<file path="src/rtl/delaybuffer_pkg.sv">
// Shared width helpers and channel-id type for the delay-buffer round-robin arbiter.
package delaybuffer_pkg;

    function automatic int chan_w(input int n);
        return (n <= 2) ? 1 : $clog2(n);
    endfunction

    function automatic int cnt_w(input int b);
        return $clog2(b + 1);
    endfunction

    localparam int CHANS_DEF = 4;

    typedef logic [chan_w(CHANS_DEF)-1:0] chan_id_t;

endpackage

</file>
<file path="src/rtl/rr_priority_select.sv">
// Wrapping priority scan: finds the first set request at or after a start index.
module rr_priority_select
    import delaybuffer_pkg::*;
#(
    parameter  int chans_p = 4,
    localparam int CHAN_W  = chan_w(chans_p)
) (
    input  logic [chans_p-1:0] i_req,
    input  logic [CHAN_W-1:0]  i_start,
    output logic               o_found,
    output logic [CHAN_W-1:0]  o_grant
);

    always_comb begin : scan
        int idx;
        o_found = 1'b0;
        o_grant = '0;
        idx     = 0;
        // Walk offsets from farthest to nearest so the nearest hit wins.
        for (int i = chans_p - 1; i >= 0; i--) begin
            idx = int'(i_start) + i;
            if (idx >= chans_p) idx = idx - chans_p;
            if (i_req[idx]) begin
                o_found = 1'b1;
                o_grant = CHAN_W'(idx);
            end
        end
    end

endmodule

</file>
<file path="src/rtl/delaybuffer_rr_arbiter.sv">
// Round-robin arbiter with bounded burst hold feeding a one-entry registered
// output stage tagged with the source channel.
module delaybuffer_rr_arbiter
    import delaybuffer_pkg::*;
#(
    parameter  int chans_p = 4,
    parameter  int width_p = 8,
    parameter  int burst_p = 4,
    localparam int CHAN_W  = chan_w(chans_p),
    localparam int CNT_W   = cnt_w(burst_p)
) (
    input  logic                       clk_i,
    input  logic                       reset_i,
    input  logic [chans_p-1:0]         valid_i,
    input  logic [chans_p*width_p-1:0] data_i,
    output logic [chans_p-1:0]         ready_o,
    output logic                       valid_o,
    output logic [width_p-1:0]         data_o,
    output logic [CHAN_W-1:0]          chan_o,
    input  logic                       ready_i
);

    localparam logic [CHAN_W-1:0] LAST_CHAN = CHAN_W'(chans_p - 1);
    localparam logic [CNT_W-1:0]  BURST_MAX = CNT_W'(burst_p);

    logic                r_valid;
    logic [width_p-1:0]  r_data;
    logic [CHAN_W-1:0]   r_chan;
    logic [CHAN_W-1:0]   r_last;
    logic [CNT_W-1:0]    r_cnt;

    logic [CHAN_W-1:0]   w_start;
    logic [CHAN_W-1:0]   w_grant;
    logic [CHAN_W-1:0]   w_sel;
    logic [width_p-1:0]  w_data;
    logic                w_found;
    logic                w_hold;
    logic                w_load;
    logic                w_accept;

    assign w_start = (r_last == LAST_CHAN) ? '0 : r_last + 1'b1;

    rr_priority_select #(.chans_p(chans_p)) u_select (
        .i_req   (valid_i),
        .i_start (w_start),
        .o_found (w_found),
        .o_grant (w_grant)
    );

    // r_cnt==0 only right after reset: no burst in progress, so channel 0 wins.
    assign w_hold   = valid_i[r_last] && (r_cnt != '0) && (r_cnt < BURST_MAX);
    assign w_sel    = w_hold ? r_last : w_grant;
    // No handshake completes while reset is asserted; that beat would be lost.
    assign w_load   = reset_i && (ready_i || !r_valid);
    assign w_accept = w_load && w_found;

    always_comb begin
        // NOTE: defaults first so every path assigns every output and no latch is inferred.
        w_data  = '0;
        ready_o = '0;
        for (int k = 0; k < chans_p; k++) begin
            if (w_sel == CHAN_W'(k)) begin
                w_data     = data_i[k*width_p +: width_p];
                ready_o[k] = w_accept;
            end
        end
    end

    // NOTE: non-blocking assignments so every register samples pre-edge values.
    always_ff @(posedge clk_i) begin
        if (!reset_i) begin
            r_valid <= 1'b0;
            r_data  <= '0;
            r_chan  <= '0;
            r_last  <= LAST_CHAN;
            r_cnt   <= '0;
        end else if (w_accept) begin
            r_valid <= 1'b1;
            r_data  <= w_data;
            r_chan  <= w_sel;
            if (w_hold) begin
                r_cnt <= r_cnt + 1'b1;
            end else begin
                r_last <= w_sel;
                r_cnt  <= CNT_W'(1);
            end
        end else if (w_load) begin
            r_valid <= 1'b0;
        end
    end

    assign valid_o = r_valid;
    assign data_o  = r_data;
    assign chan_o  = r_chan;

endmodule

</file>
<file path="config.mk">
export PLATFORM = ihp-sg13g2
export DESIGN_NAME = delaybuffer_rr_arbiter
export DESIGN_NICKNAME = d
export VERILOG_FILES = /design/src/rtl/delaybuffer_pkg.sv /design/src/rtl/rr_priority_select.sv /design/src/rtl/delaybuffer_rr_arbiter.sv
export SDC_FILE = /design/constraint.sdc
export NUM_CORES = 1
export LEC_CHECK = 0
export BUFFER_PORTS_ARGS = -buffer_cell sg13g2_buf_2
export CAP_MARGIN = 20
export CORE_MARGIN = 18
export CORE_UTILIZATION = 54
export DETAILED_ROUTE_END_ITERATION = 6
export HOLD_SLACK_MARGIN = 0.05
export PLACE_DENSITY = 0.87
export SYNTH_ARGS = -nofsm -noshare
export SYNTH_HDL_FRONTEND = slang
export SYNTH_HIERARCHICAL = 1
export SYNTH_SLANG_ARGS = --single-unit
</file>
<file path="constraint.sdc">
create_clock -name clk_i -period 3.45 [get_ports clk_i]
set_input_delay 0 -clock clk_i [delete_from_list [all_inputs] [get_ports clk_i]]
set_output_delay 0 -clock clk_i [all_outputs]
set_load 0.01 [all_outputs]
</file>
# ---- Word level (Yosys, flattened, before mapping)
# Cells that the tools add are included.
dict set report word_totals {
  ff_bits 16
  in_bits 39
  output_inout_bits 15
  wordCells 78
}
dict set report classes {
  add_sub_neg 9
  magnitude_cmp 10
  n_eq_ne 4
  muxes 39
  bitwise_logic 1
  n_reduce_logical 10
}
# cell count
set op_table {}
lappend op_table {{32-bit by 4-bit < comparator with 1-bit output, second input constant} 4}
lappend op_table {{32-bit two-way mux} 4}
lappend op_table {{32-bit by 4-bit >= comparator with 1-bit output, second input constant} 3}
lappend op_table {{32-bit by 4-bit subtractor with 32-bit output, second input constant} 3}
lappend op_table {{8-bit two-way mux} 4}
lappend op_table {{1-bit two-way mux} 19}
lappend op_table {{2-bit two-way mux} 6}
lappend op_table {{1-bit binary-select mux with 2-bit select} 5}
lappend op_table {{2-bit by 2-bit adder with 3-bit output, second input constant} 2}
lappend op_table {{2-bit == test, second input constant} 3}
lappend op_table {{1-bit logical AND} 4}
lappend op_table {{2-bit by 3-bit subtractor with 4-bit output, second input constant} 1}
lappend op_table {{2-bit by 1-bit adder with 3-bit output, second input constant} 1}
lappend op_table {{3-bit by 1-bit adder with 3-bit output, second input constant} 1}
lappend op_table {{2-bit by 3-bit >= comparator with 1-bit output, second input constant} 1}
lappend op_table {{2-bit by 3-bit < comparator with 1-bit output, second input constant} 1}
lappend op_table {{3-bit < comparator, second input constant} 1}
lappend op_table {{3-bit two-way mux} 1}
lappend op_table {{3-bit nonzero test} 1}
lappend op_table {{2-bit by 1-bit adder with 2-bit output, second input constant} 1}
lappend op_table {{2-bit by 1-bit == test with 1-bit output, second input constant} 1}
lappend op_table {{2-bit zero test} 1}
lappend op_table {{2-bit AND reduction} 1}
lappend op_table {{2-bit nonzero test} 1}
lappend op_table {{other kinds (3)} 3}

# ---- Depth between registers and ports, before layout
# Gate-level depths: netlist of the first run.
dict set report depth {
  depth_word 18
  ltp_mapped 11
  mapped_depth_nobuf 10
}

# ---- Modules after synthesis
# The synthesis of the first run kept the hierarchy.
# module n_inst cells_each area_per_inst_um2 seq_area_each_um2
set by_module_without_submodules {}
lappend by_module_without_submodules {delaybuffer_rr_arbiter 1 123 2004.6 783.8}
lappend by_module_without_submodules {rr_priority_select 1 12 130.6 0.0}

# ---- Worst setup path after synthesis of the first run
# Ideal clock, no wire load.
dict set report synth_timing {
  path_kind {register to register}
  start {register r_last[0]}
  end {register r_data[0], in the netlist data_o[0]}
  setup_time_ns 0.127
  t_arrival_ns 1.550
  setup_slack_ns 1.773
  stages_incl_launch_ff 12
  synth_period_minus_slack_ns 1.677
  cell_sequence {dfrbpq_1 > inv_1 > nor2_1 > or2_1 > nor2b_2 > a21oi_1 > a221oi_1 > mux2_2 > buf_8 > mux2_1 > nand2_1 > a22oi_1}
}
dict set report synth_via {
  elab_chain_len 18
  word_cells_on_any_way 52
  classes_between {add/sub (8); order compare (4); eq/ne (4); mux (32); reduce/logical (4)}
}
# element line
set synth_lines {}
lappend synth_lines {{start, declared} delaybuffer_rr_arbiter.sv:29} ;# logic [CHAN_W-1:0] r_last;
lappend synth_lines {{start signal, assigned} delaybuffer_rr_arbiter.sv:84} ;# r_last <= w_sel;
lappend synth_lines {{2-bit by 1-bit adder with 2-bit output / 2-bit == test (equally long branches)} delaybuffer_rr_arbiter.sv:41} ;# assign w_start = (r_last == LAST_CHAN) ? '0 : r_last + 1'b1;
lappend synth_lines {{2-bit two-way mux *} delaybuffer_rr_arbiter.sv:41}
lappend synth_lines {{named net w_start[0]} delaybuffer_rr_arbiter.sv:32} ;# logic [CHAN_W-1:0] w_start;
lappend synth_lines {{2-bit by 2-bit adder with 3-bit output} rr_priority_select.sv:21} ;# idx = int'(i_start) + i;
lappend synth_lines {{32-bit by 4-bit subtractor with 32-bit output / 32-bit by 4-bit >= comparator with 1-bit output (equally long branches)} rr_priority_select.sv:22} ;# if (idx >= chans_p) idx = idx - chans_p;
lappend synth_lines {{32-bit two-way mux} rr_priority_select.sv:22}
lappend synth_lines {{1-bit binary-select mux with 2-bit select} rr_priority_select.sv:23} ;# if (i_req[idx]) begin
lappend synth_lines {{1-bit two-way mux (implied by the code) (2 in a row)} rr_priority_select.sv:23}
lappend synth_lines {{2-bit two-way mux (3 in a row)} rr_priority_select.sv:23}
lappend synth_lines {{2-bit two-way mux *} rr_priority_select.sv:23}
lappend synth_lines {{named net w_grant[1]} delaybuffer_rr_arbiter.sv:33} ;# logic [CHAN_W-1:0] w_grant;
lappend synth_lines {{2-bit two-way mux *} delaybuffer_rr_arbiter.sv:52} ;# assign w_sel = w_hold ? r_last : w_grant;
lappend synth_lines {{2-bit zero test} delaybuffer_rr_arbiter.sv:62} ;# if (w_sel == CHAN_W'(k)) begin
lappend synth_lines {{8-bit two-way mux (3 in a row)} delaybuffer_rr_arbiter.sv:62}
lappend synth_lines {{8-bit two-way mux *} delaybuffer_rr_arbiter.sv:62}
lappend synth_lines {{end signal, assigned} delaybuffer_rr_arbiter.sv:79} ;# r_data <= w_data;
lappend synth_lines {{end, declared} delaybuffer_rr_arbiter.sv:27} ;# logic [width_p-1:0] r_data;
# The timed path passes the listed nets; every way through them passes the cells marked *. The select of a mux whose other input is x is not followed.
# A chain may end at the register's enable or synchronous reset.

# ---- Worst setup path in the final report of the first run
dict set report layout_timing {
  start {register r_last[0]}
  end {register r_data[5], in the netlist data_o[5]}
}
# The elaborated chain is that of the path after synthesis.

==> results of run 1 <==
## metrics by stage
| step | area (sq um) | cells |
|---|---|---|
| 6_report | 2830 | 216 |
| 5_1_grt | 2830 | 216 |
| 4_1_cts | 2765 | 212 |
| 3_5_place_dp | 2654 | 203 |
| 3_3_place_gp | 2654 | 203 |
| 2_1_floorplan | 2244 | 150 |
## report_power, final
| part | internal, mW | switching, mW |
|---|---|---|
| logic | 0.0998 | 0.0911 |
| clock network | 0.0286 | 0.0407 |
| registers | 0.278 | 0.00987 |
## logic make-up (layout without fill, tap and decap cells)
kind of cell	Yosys count	count (layout)	share of synthesized area [%]
buffers and inverters	10	76	6.543
other	1	16	0.3399
muxes	15	15	14.28
DFF	16	16	36.71
AOI/OAI and AO/OA	31	31	16.64
and+or+nand+nor	62	62	25.49
## layer usage
metal,vias to the layer above,GRT usage (%)
Metal1,651,-
Metal2,579,21.70
Metal3,68,10.73
Metal4,0,0.8763
Metal5,-,0
## sequential cells by signal (all words and copies together), names as in the netlist
name	flops
valid_o	1
r_cnt	3
r_last	2
data_o	8
chan_o	2
## worst min-delay path: cells and delay by family
family / cells / cell delay (ns)
buf+inv: 1 / 0.05
compound gates: 2 / 0.14
## worst paths after layout
kind | start | endpoint | slack (ns) | cells past startpoint
max | r_last[0] | data_o[5] | 1.10 | 11
min | data_i[1] | data_o[1] | 0.06 | 3
max reg2reg | r_last[0] | data_o[5] | 1.10 | 11
min reg2reg | data_o[1] | data_o[1] | 0.31 | 2
## cell type report
| cell class | count | area [sq um] | area share (%) |
|---|---|---|---|
| timing repair buffer | 69 | 669.5 | 23.65 |
| clock buffer | 5 | 45.36 | 1.603 |
| sequential | 16 | 783.8 | 27.69 |
| multi-input combinational | 108 | 1205 | 42.56 |
| tie | 16 | 116.1 | 4.103 |
| inverter | 2 | 10.89 | 0.3846 |
## synthesized netlist by cell type, drive strengths merged, types with 2 or more instances
cell type / instances
a22oi: 9
nand2b: 8
nor2: 8
dfrbpq: 16
mux2: 14
or2: 2
a21oi: 3
nor2b: 10
buf: 8
inv: 2
o21ai: 8
nand3: 7
a221oi: 10
nand2: 17
and3: 3
and2: 4
==> impl_metrics.csv, run 1 <==
group,metric,value,unit
logic_synthesis,synth.top_cells.by_area,"dfrbpq_1, a221oi_1, mux2_2",
logic_synthesis,ys_warn_count,4,
layout,nets,257,
critical_path,endpoint_kind,"flip-flop",
logic_synthesis,ys_types,27,
global_route,grt_max_degree,9,
clock_tree,clock_latency,0.18,ns
die,io-pin-count,54,
layout,utilization,75.00,%
clock_tree,root_buffer,"buf_2",
layout,insertedDiodeCount,0,
logic_synthesis,synth.avg_cell_area,15.82,sq um
power_and_ir_drop,peakVddDrop,0.001948,V
routing,wl_metal4,453,um
place,place_congestion,0.4768,
routing,via_per_inst,6.009,
critical_path,cp.required,3.51,ns
global_route,grt_use_total,7.932,%
power_and_ir_drop,leakage,77.33,nW
critical_path,cp.arrival,2.41,ns
routing,wl_metal2,3025,um
die,core_area,3774,sq um
sta,hold_viol_final,0,
layout,mostFrequentLayoutCell,"buf_2",
logic_synthesis,ys_seq_elements,16,
logic_synthesis,syn_area,2136,sq um
global_route,antenna_found_initial,0,
die,start_util,56.59,%
routing,drt_iter0_markers,141,
clock_tree,clkTransAtPathRegs,0.05,ns
critical_path,worstPathCellList,"inv_1 > nor2_1 > or2_1 > nor2b_2 > a21oi_1 > a221oi_1 > nor3_1 > a21o_1 > a221oi_1 > dlygate4sd3_1 > a22oi_1",
run_status,status,"finished clean",
critical_path,path_buf_inv,2,
sta,min_period,2.347,ns
logic_synthesis,synth-seq-area-share,36.71,%
sta,setup_viol,0,
power_and_ir_drop,total_power,0.5486,mW
critical_path,worst-path-max-fanout,7,
sta,finalCritPeriodShare,68.04,%
clock_tree,clk_path_buf_depth,2,
clock_tree,cts_resized,0,
routing,routed_wl,5568,um
sta,worst_hold_slack,0.06244,ns
clock_tree,cts_hold_buf,4,
global_route,grt_pass1_vias,1291,
sta,clock_skew,0.004414,ns
routing,postRouteAntennaNets,0,
clock_tree,cts_setup_buffers,0,
die,die_h,98.89,um
logic_synthesis,syn_inst,135,
die,tap_cells,0,
job,max-cap-violations,0,
layout,most-common-layout-cells,"buf_2, nand2_1, dfrbpq_1, tiehi, a221oi_1",
sta,slew_viol_final,0,
critical_path,max_stage_delay,0.43,ns
layout,area_growth,32.54,%
sta,tns,0,ns
critical_path,cp_top_family,"compound AO/OA/AOI/OAI gates",
clock_tree,numCtsBuffers,5,
sta,layout_setup_ws,1.103,ns
power_and_ir_drop,powerDensity,193.8,nW/um^2
routing,highest_layer,"Metal4",
global_route,gr-total-overflow,0,
critical_path,critPathLaunchType,"flip-flop",
routing,detail_route.wl_per_cell,25.78,um
logic_synthesis,ys.flop_type,"dfrbpq_1",
min_path,hold_path_class,"in2reg",
logic_synthesis,yosys.area.top_type_share,36.71,%
sta,fmax,0.4260,GHz
routing,vias,1298,
sta,max-slew-margin-rel,83.71,%
die,die_area,9778,sq um
global_route,grt_pass1_wl,8085,um
place,io_buffer_count,53,
clock_tree,cts_tree,"built",
die,die_x,98.89,um
logic_synthesis,yosys.area.top_type,"dfrbpq_1",
clock_tree,htree_levels,2,
critical_path,critPathMostFrequentCell,"a221oi_1",
sta,fanout_violations,0,
place,dpl_worst_slack,1.347,ns
critical_path,crit_slowest_cell,"dlygate4sd3_1",
sta,rsz0062_at_grt,"no",
routing,dr_wl_metal3,2088,um
layout,drive_above_1_share,31.02,%
layout,fillers,182,
place,hpwl,4398,um
routing,firstDrtPassIters,4,
critical_path,path_class,"reg2reg",
sta,tightestPinTransition,0.4086,ns
clock_tree,clock-sinks,16,
routing,route.detailed.drc,0,
die,rows,16,
Note: power is estimated with default switching activity, not from simulation.
==> run 2, diff against run 1 <==
CORE_UTILIZATION = 45   (was 54)
PLACE_DENSITY = 0.77   (was 0.87)
clock period = 2 ns   (was 3.45 ns; I/O delays follow)
==> run 2 against run 1 <==
Effect of this change:
- via count shrank 3.5%
- non-clock buffer count shrank 2
- critical endpoint is now ready_o[1]
- largest power group unchanged
- routed wire length shrank 3.0%
- first-iteration DRC count shrank 16%
- combinational power grew 70%
- register-to-register slack lost 0.86 ns
- highest routed layer unchanged
- clock skew grew 0.0042 ns
- die area grew 13%
==> impl_metrics.csv, run 2 (synthesized netlist as in run 1, its figures left out) <==
group,metric,value,unit
critical_path,critPathLaunchType,"flip-flop",
place,io_buffer_count,53,
layout,area_growth,29.48,%
routing,drt_iter0_markers,119,
run_status,status,"finished clean",
critical_path,r2r_end,"data_o[2]",
layout,insertedDiodeCount,0,
place,hpwl,4551,um
routing,via_per_inst,5.855,
place,dpl_worst_slack,0.09411,ns
die,die_h,104.9,um
global_route,use_metal4,0.3551,%
global_route,gr-total-overflow,0,
min_path,hold_path_class,"in2reg",
layout,fillers,243,
critical_path,r2r-start,"r_last[0]",
clock_tree,cts_tree,"built",
sta,fanout_violations,0,
global_route,antenna_found_initial,0,
sta,setup_viol,0,
clock_tree,htree_levels,2,
layout,most-common-layout-cells,"buf_2, nand2_1, tiehi, dfrbpq_1, buf_1",
die,die_area,11000,sq um
critical_path,worstSetupEndpoint,"ready_o[1]",
sta,slew_viol_final,0,
critical_path,worst-path-max-fanout,7,
layout,largest_register_ff_count,8,
critical_path,cp.arrival,1.86,ns
clock_tree,clock_latency,0.18,ns
sta,layout_setup_ws,0.1446,ns
layout,nets,255,
clock_tree,clock-sinks,16,
power_and_ir_drop,leakage,117.4,nW
die,die_x,104.9,um
clock_tree,root_buffer,"buf_2",
global_route,grt_use_total,6.764,%
power_and_ir_drop,total_power,0.9439,mW
sta,clock_skew,0.008592,ns
global_route,grt_util_metal2,19.13,%
sta,finalCritPeriodShare,92.77,%
global_route,grt_max_degree,9,
sta,tightestPinTransition,0.2998,ns
routing,vias,1253,
critical_path,path_class,"reg2out",
sta,max-slew-margin-rel,88.04,%
sta,min_period,1.855,ns
die,rows,17,
global_route,grt_pass1_wl,7905,um
global_route,grt_util_metal3,8.942,%
layout,drive_above_1_share,33.64,%
clock_tree,numCtsBuffers,5,
critical_path,r2r_cells,11,
routing,detail_route.wl_per_cell,25.25,um
place,place_congestion,0.5140,
clock_tree,clk_path_buf_depth,2,
sta,hold_viol_final,0,
routing,route.detailed.drc,0,
sta,worst_hold_slack,0.07072,ns
global_route,grt_pass1_vias,1225,
job,max-cap-violations,0,
die,start_util,48.42,%
power_and_ir_drop,powerDensity,341.3,nW/um^2
routing,postRouteAntennaNets,0,
sta,fmax,0.5390,GHz
die,tap_cells,0,
routing,routed_wl,5403,um
die,io-pin-count,54,
layout,mostFrequentLayoutCell,"buf_2",
routing,firstDrtPassIters,4,
critical_path,startpoint,"r_last[0]",
critical_path,cp.required,2.00,ns
global_route,grt.busiest_layer,"Metal2",
power_and_ir_drop,peakVddDrop,0.002263,V
critical_path,endpoint_kind,"output port",
critical_path,r2r_slack,0.24,ns
clock_tree,clkTransAtPathRegs,0.05,ns
die,core_area,4411,sq um
[run 2: worst max-delay path, stage by stage, from the launching register on]
cell and delay (ns):
dfrbpq_2 0.23, inv_2 0.08, nor2_1 0.06, or2_2 0.18, nand2b_1 0.07, o21ai_1 0.07, a221oi_1 0.28, buf_1 0.14
nor2b_1 0.05, nor2_2 0.10, buf_1 0.15, nand2_1 0.10, nor2_1 0.08, buf_2 0.10
[run 2: per-layer routing]
metal   up-vias  wire [um]  part of all wire (%)
Metal5        -          0                     0
Metal4        0        318                   5.9
Metal3       59       2050                    38
Metal2      548       3034                    56
Metal1      646          -                     -
[run 2: power breakdown]
part / internal, mW / switching [mW] / total, mW
clock: 0.0494 / 0.0697 / 0.119
combinational: 0.169 / 0.157 / 0.325
sequential: 0.481 / 0.0185 / 0.499
[run 2: area by class of cell]
cell class | count | area, sq um | share of cell area, %
Tie cell | 16 | 116.1 | 4.199
Inverter | 2 | 12.70 | 0.4593
Multi-Input combinational cell | 108 | 1212 | 43.83
Timing Repair Buffer | 67 | 593.3 | 21.46
Clock buffer | 5 | 45.36 | 1.640
Sequential cell | 16 | 785.6 | 28.41
[run 2: worst min-delay path by stage]
| stage | start | endpoint | slack (ns) | cells after the start |
|---|---|---|---|---|
| global placement | data_i[5] | data_o[5] | 0.24 | 3 |
| floorplan | data_i[16] | data_o[0] | 0.17 | 2 |
| CTS | reset_i | data_o[5] | 0.05 | 3 |
| finish | data_i[1] | data_o[1] | 0.07 | 3 |
| detailed placement | data_o[1] | data_o[1] | 0.25 | 1 |
| global route | data_i[6] | data_o[6] | 0.06 | 3 |
[run 2: stage by stage]
step	instance area [sq um]	utilization, %	instances	TNS (ns)
after detailed placement	2664	60.39	204	0
after floorplan	2244	-	150	0
final	2765	62.69	214	0
after global routing	2765	62.69	214	-0.03535
after global placement	2664	60.39	204	0
after CTS	2731	61.91	212	0
[run 2: what timing repair did]
action                     CTS  global route
hold endpoints to repair     0             1
setup endpoints to repair    2            11
setup buffers                3             1
gates resized for setup      0             4
hold buffers                 0             1
